`src/rtl/wb_regfile.sv`:
```
// wb_regfile: writeback-stage result mux, 32 x 32-bit architectural register
// file with write-through bypass to the decode read ports, and a
// retired-instruction counter.
module wb_regfile #(
  parameter int CNT_W = 64
) (
  input  logic             clk,
  input  logic             rst,
  input  logic             valid_w,
  input  logic             reg_write_w,
  input  logic [1:0]       result_src_w,
  input  logic [4:0]       rd_w,
  input  logic [31:0]      alu_result_w,
  input  logic [31:0]      read_data_w,
  input  logic [31:0]      pc_plus4_w,
  input  logic [4:0]       rs1_d,
  input  logic [4:0]       rs2_d,
  output logic [31:0]      rd1_d,
  output logic [31:0]      rd2_d,
  output logic [31:0]      result_w,
  output logic [CNT_W-1:0] instret
);

  logic [31:0]      regs_q [32];
  logic [CNT_W-1:0] instret_q;
  logic [CNT_W-1:0] instret_d;
  logic             writeEn;

  // Select the writeback value; the reserved encoding yields zero so a
  // malformed select can never leak stale data into the forwarding path.
  always_comb begin
    result_w = '0;
    case (result_src_w)
      2'b00:   result_w = alu_result_w;
      2'b01:   result_w = read_data_w;
      2'b10:   result_w = pc_plus4_w;
      default: result_w = '0;
    endcase
  end

  // A write happens only for a real instruction with a legal source, never
  // to x0, and never while reset is held (this also disables the bypass).
  always_comb begin
    writeEn = valid_w && reg_write_w && (rd_w != 5'd0) &&
              (result_src_w != 2'b11) && !rst;
  end

  // Register array: asynchronous clear, otherwise commit the selected result.
  always_ff @(posedge clk or posedge rst) begin
    if (rst) begin
      for (int i = 0; i < 32; i++) begin
        regs_q[i] <= '0;
      end
    end else if (writeEn) begin
      regs_q[rd_w] <= result_w;
    end
  end

  // Count every retiring instruction, wrapping naturally at the top.
  always_comb begin
    instret_d = instret_q;
    if (valid_w) begin
      instret_d = instret_q + CNT_W'(1);
    end
  end

  // Retired-instruction counter state.
  always_ff @(posedge clk or posedge rst) begin
    if (rst) begin
      instret_q <= '0;
    end else begin
      instret_q <= instret_d;
    end
  end

  assign instret = instret_q;

  // Read port 1: x0 and reset force zero, a same-cycle write is bypassed.
  always_comb begin
    rd1_d = regs_q[rs1_d];
    if (rst || (rs1_d == 5'd0)) begin
      rd1_d = '0;
    end else if (writeEn && (rd_w == rs1_d)) begin
      rd1_d = result_w;
    end
  end

  // Read port 2: identical rules to port 1 so aliased reads always agree.
  always_comb begin
    rd2_d = regs_q[rs2_d];
    if (rst || (rs2_d == 5'd0)) begin
      rd2_d = '0;
    end else if (writeEn && (rd_w == rs2_d)) begin
      rd2_d = result_w;
    end
  end

endmodule

```
`config.mk`:
```
export PLATFORM = asap7
export DESIGN_NAME = wb_regfile
export DESIGN_NICKNAME = d
export VERILOG_FILES = /design/src/rtl/wb_regfile.sv
export SDC_FILE = /design/constraint.sdc
export NUM_CORES = 2
export LEC_CHECK = 0
export BUFFER_PORTS_ARGS = -buffer_cell BUFx2_ASAP7_75t_R
export CORE_UTILIZATION = 56
export CORNER = TC
export DETAILED_ROUTE_END_ITERATION = 10
export PLACE_DENSITY_LB_ADDON = 0.12
export RECOVER_POWER = 50
export SLEW_MARGIN = 10
export SYNTH_ARGS = -nofsm -noshare
export SYNTH_HDL_FRONTEND = slang
export SYNTH_SLANG_ARGS = --single-unit
```
`constraint.sdc`:
```
# times in ps, capacitances in fF
create_clock -name clk -period 3760 [get_ports clk]
set_clock_uncertainty 5 [all_clocks]
set_input_delay 0 -clock clk [delete_from_list [all_inputs] [get_ports clk]]
set_output_delay 0 -clock clk [all_outputs]
set_load 10 [all_outputs]
```
Word-level counts from Yosys, hierarchy flattened

Index checks and enable logic that the tools add are counted.

Add/subtract/negate cells: 1
Magnitude comparators: 4
Eq/ne operators: 5
Muxes and demuxes: 14
Bitwise logic cells: 3
Reductions and logical operators: 14

Operators with widths:

| operator                | count |
|---|---|
| $bwmux W1024            | 1 |
| $bmux W32 S5            | 2 |
| $mux W32                | 9 |
| $demux W32 S5           | 1 |
| $pmux W32 S3            | 1 |
| $add A64 B1 Y64 const B | 1 |
| $ge A6 B6 Y1 const B    | 3 |
| $not A5 Y6              | 3 |
| $eq A5 B5 Y1            | 2 |
| $logic_not A5 Y1        | 2 |
| $logic_and A1 B1 Y1     | 7 |
| $lt A6 B1 Y1 const B    | 1 |
| $reduce_bool A5 Y1      | 1 |
| $eq A2 B1 Y1 const B    | 1 |
| $eq A2 B2 Y1 const B    | 1 |
| $logic_not A2 Y1        | 1 |
| $logic_or A1 B1 Y1      | 2 |
| $ne A2 B2 Y1 const B    | 1 |
| $logic_not A1 Y1        | 1 |

Bits in registers: 1088
Word-level logic and storage cells: 74

Longest topological paths before layout

Depth in word-level cells: 7
Gate-level depth with buffers: 10
Gate-level depth less buffers: 6

Worst setup path before layout

No wires, ideal clock.

Kind: input -> output
Start: input rst
End: output rd1_d[16]
Arrival: 3876.7 ps
Path slack: -121.7 ps
Stages on the path: 7
Cells stage by stage: INVx1 > AND5x1 > AND4x1 > AOI211x1 > BUFx2 > BUFx2 > AO22x1

Longest elaborated chain between the ends: 5
Elaborated cells between the ends (all ways): 6

RTL lines:

| what                       | RTL line | text |
|---|---|---|
| start: declaration         | 8        | `input logic rst,` |
| $logic_not A1 Y1 (no line) | n/a      |  |
| $logic_and A1 B1 Y1        | 45       | `(result_src_w != 2'b11) && !rst;` |
| $logic_and A1 B1 Y1        | 83       | `end else if (writeEn && (rd_w == rs1_d)) begin` |
| $mux W32                   | 83       |  |
| $mux W32 (*)               | 81       | `if (rst \|\| (rs1_d == 5'd0)) begin` |
| end: declaration           | 18       | `output logic [31:0] rd1_d,` |

Every way passes the cells marked *; elsewhere a longest branch is shown, timed or not.

==> flow_metrics.py <==
metrics = {
    "placement": {
        "hpwl_microns": 18700,
        "port_buffers": 276,
        "place_area_sq_um": 1020,
        "dp_cells": 8573,
        "finalWeightedCongestion": 0.621,
    },
    "route": {
        "m2_length_microns": 9540,
        "wl_m4_microns": 6180,
        "ant_nets": 0,
        "drc": 0,
        "wl_m3_microns": 15700,
        "vias": 81700,
        "viasPerCell": 9.28,
        "dr.first_iter.drc_count": 2545,
        "wl_per_cell_microns": 3.69,
        "first_pass_iters": 6,
        "routed_wl_microns": 32500,
    },
    "yosys": {
        "yosysSeqAreaShare_pct": 40.5,
        "syn_area_sq_um": 987,
        "syn_avg_cell_area_sq_um": 0.132,
        "async_flop_share_pct": 100,
        "yosysMostFrequentCell": "NAND2x1",
        "yosysTopAreaCell": "DFFASRHQNx1",
        "synthDistinctLibCells": 32,
        "synth_top_area_share_pct": 40.5,
        "ys_seq_elements": 1056,
        "yosys_warnings": 1,
        "syn-instance-count": 7465,
        "yosys-top-cells-count": "NAND2x1 (1587), OA21x2 (1141), DFFASRHQNx1 (1056)",
        "dominantRegCellSynth": "DFFASRHQNx1",
        "yosys-top-cells-area": "DFFASRHQNx1 (41%), NAND2x1 (14%), OA21x2 (12%), OA211x2 (8.5%), BUFx2 (5.4%)",
    },
    "clocking": {
        "htreeDepth": 2,
        "cts_made_buffers": 60,
        "insertion_delay_ps": 117,
        "tritoncts": "built",
        "cts_sinks": 1056,
        "clk_pin_slew_ps": 19,
        "ctsLongestPathBuffers": 3,
        "postCtsResizedCells": 0,
        "root_buffer": "BUFx8",
    },
    "sta": {
        "post-route-period-util_pct": 20.3,
        "tightest_slew_ps": 756,
        "max_freq_mhz": 1310,
        "rsz0062_at_grt": "no",
        "setup-tns-final_ps": 0,
        "slew_headroom_pct": -136,
        "maxSlewViolCount": 544,
        "timing.hold.ws_ps": 12.3,
        "setup_viol": 0,
        "period_needed_ps": 762,
        "finalHoldViolations": 0,
    },
    "critical_path": {
        "crit_type": "input port to async pin",
        "critPathLaunchType": "input port",
        "critical_path.endpoint_type": "async pin",
        "crit_buf_inv": 10,
        "cp_slowest_cell": "BUFx2",
        "critPathTopFamily": "buffers and inverters",
        "crit_chain": "BUFx2 > BUFx2 > BUFx2 > BUFx2 > BUFx2 > BUFx2 > INVx1 > BUFx2 > BUFx2 > BUFx2",
        "path_common_cell": "BUFx2",
        "arrival_ps": 901,
        "slowest_delay_ps": 287,
        "critPathMaxFanout": 126,
        "cp.required_ps": 3899,
    },
    "floorplanning": {
        "placeableCoreArea_sq_um": 1760,
        "die_x_microns": 44.0,
        "die_h_microns": 44.0,
        "start_util_pct": 56.2,
        "num_rows": 155,
        "io_pins": 277,
        "die_area_sq_um": 1940,
    },
    "layout": {
        "nFillCells": 9414,
        "final_cells": 8803,
        "area_growth_pct": 7.31,
        "drive_gt1_share_pct": 34.4,
        "diodes": 0,
        "layout.nets": 8484,
        "fin_area_sq_um": 1060,
    },
    "global_routing": {
        "grt_pass1_wl_microns": 45100,
        "grt_max_degree": 152,
        "grt_usage_pct": 19.3,
        "first_global_vias": 67400,
        "grt_overflow": 0,
    },
    "outcome": {
        "violations": "max-capacitance violations, max-slew violations",
        "outcome": "finished with violations",
    },
    "min_path": {
        "hp-class": "input port to register",
    },
    "pwr": {
        "power_density_nw_per_um2": 812,
        "p_leak_nw": 834,
        "ir_drop_mv": 0.449,
        "total_power_w": 0.000860,
    },
    "job": {
        "max_cap_viol_count": 3,
    },
}
worst paths after layout:
| kind | from | slack, ps | depth (start not counted) | end |
|---|---|---|---|---|
| min in group asynchronous | rst | 43 | 8 | regs_q[270]$_DFFE_PP0P_ |
| max in group clk | rs2_d[1] | 3148 | 11 | rd2_d[27] |
| worst max register to register | instret[15]$_DFFE_PP0P_ | 3354 | 6 | instret[48]$_DFFE_PP0P_ |
| worst max-delay path | rst | 2998 | 10 | regs_q[561]$_DFFE_PP0P_ |
| worst min-delay path | alu_result_w[11] | 12 | 5 | regs_q[843]$_DFFE_PP0P_ |
| worst min register to register | instret[63]$_DFFE_PP0P_ | 61 | 2 | instret[63]$_DFFE_PP0P_ |
registers in the layout (all words and copies together) (netlist names):
name	count
regs_q	992
instret	64
per-layer routing:
layer / share of wire [%] / track usage, % / vias up
M1: - / - / 26300
M2: 29 / 43.8 / 45600
M3: 48 / 39.7 / 8899
M4: 19 / 7.83 / 812
M5: 3.0 / 3.48 / 67
M6: 0.21 / 0.0727 / 13
M7: 0.13 / 0.136 / -
timing repair:
action	in CTS	in global routing
hold buffers	109	1
setup buffers	0	0
hold endpoints to repair	1240	11
cell usage in the layout (no fill, tap or decap), drive strengths merged:
master     netlist  layout
AO32            70      70
OAI21            2       2
OR4            150     150
INV            588     606
AND4            23      23
OR2             42      42
AO22            52      52
XOR2             5       5
AND5            17      17
AOI22           64      64
AO33             9       9
AND3            38      38
AOI21            9       9
AO21           490     490
OA33            17      17
XNOR2           66      66
OA211          717     717
OA21          1141    1141
TIEHI            1    1056
NOR2            70      70
DFFASRHQN     1056    1056
BUF            763     640
OR3            165     165
OR5             30      30
OA31            17      17
AND2           218     218
NAND2         1589    1589
AOI211          25      25
AO221           31      31
through the flow:
step / util [%] / worst slack (ps)
6_report: 60.3 / 2998
5_1_grt: 60.3 / 2994
4_1_cts: 60.2 / 3173
3_5_place_dp: 58.4 / 3175
3_3_place_gp: 58.4 / 3174
2_1_floorplan: - / 1677
report_power, final:
group | switching, W | internal, W
sequential | 0.0000328 | 0.000330
clock | 0.000124 | 0.000132
combinational | 0.000131 | 0.000108
total | 0.000289 | 0.000571
cell type report:
type	count	area [sq um]	share of cell area, %
inverter	588	25.9	2.45
tap	388	11.3	1.07
clock buffer	92	23.6	2.22
clock inverter	18	1.40	0.132
timing repair buffer	548	45.5	4.30
multi-input combinational	5057	505	47.7
tie	1056	46.2	4.36
sequential	1056	400	37.8
kinds of logic (layout without fill, tap and decap cells):
group                  count (synthesis)  after routing  share of synthesized area [%]
AO/OA/AOI/OAI                       2644           2644                           28.9
AND/OR/NAND/NOR                     2342           2342                           21.2
XOR/XNOR                              71             71                           1.16
other                                  1           1056                        0.00443
flip-flops                          1056           1056                           40.5
buffers and inverters               1351           1246                           8.28
tightest hold or removal path, delay by kind of cell:
kind / cells / cell delay (ps)
AOI/OAI and AO/OA: 3 / 82
buffers and inverters: 2 / 45
(Power assumes the default switching activity.)
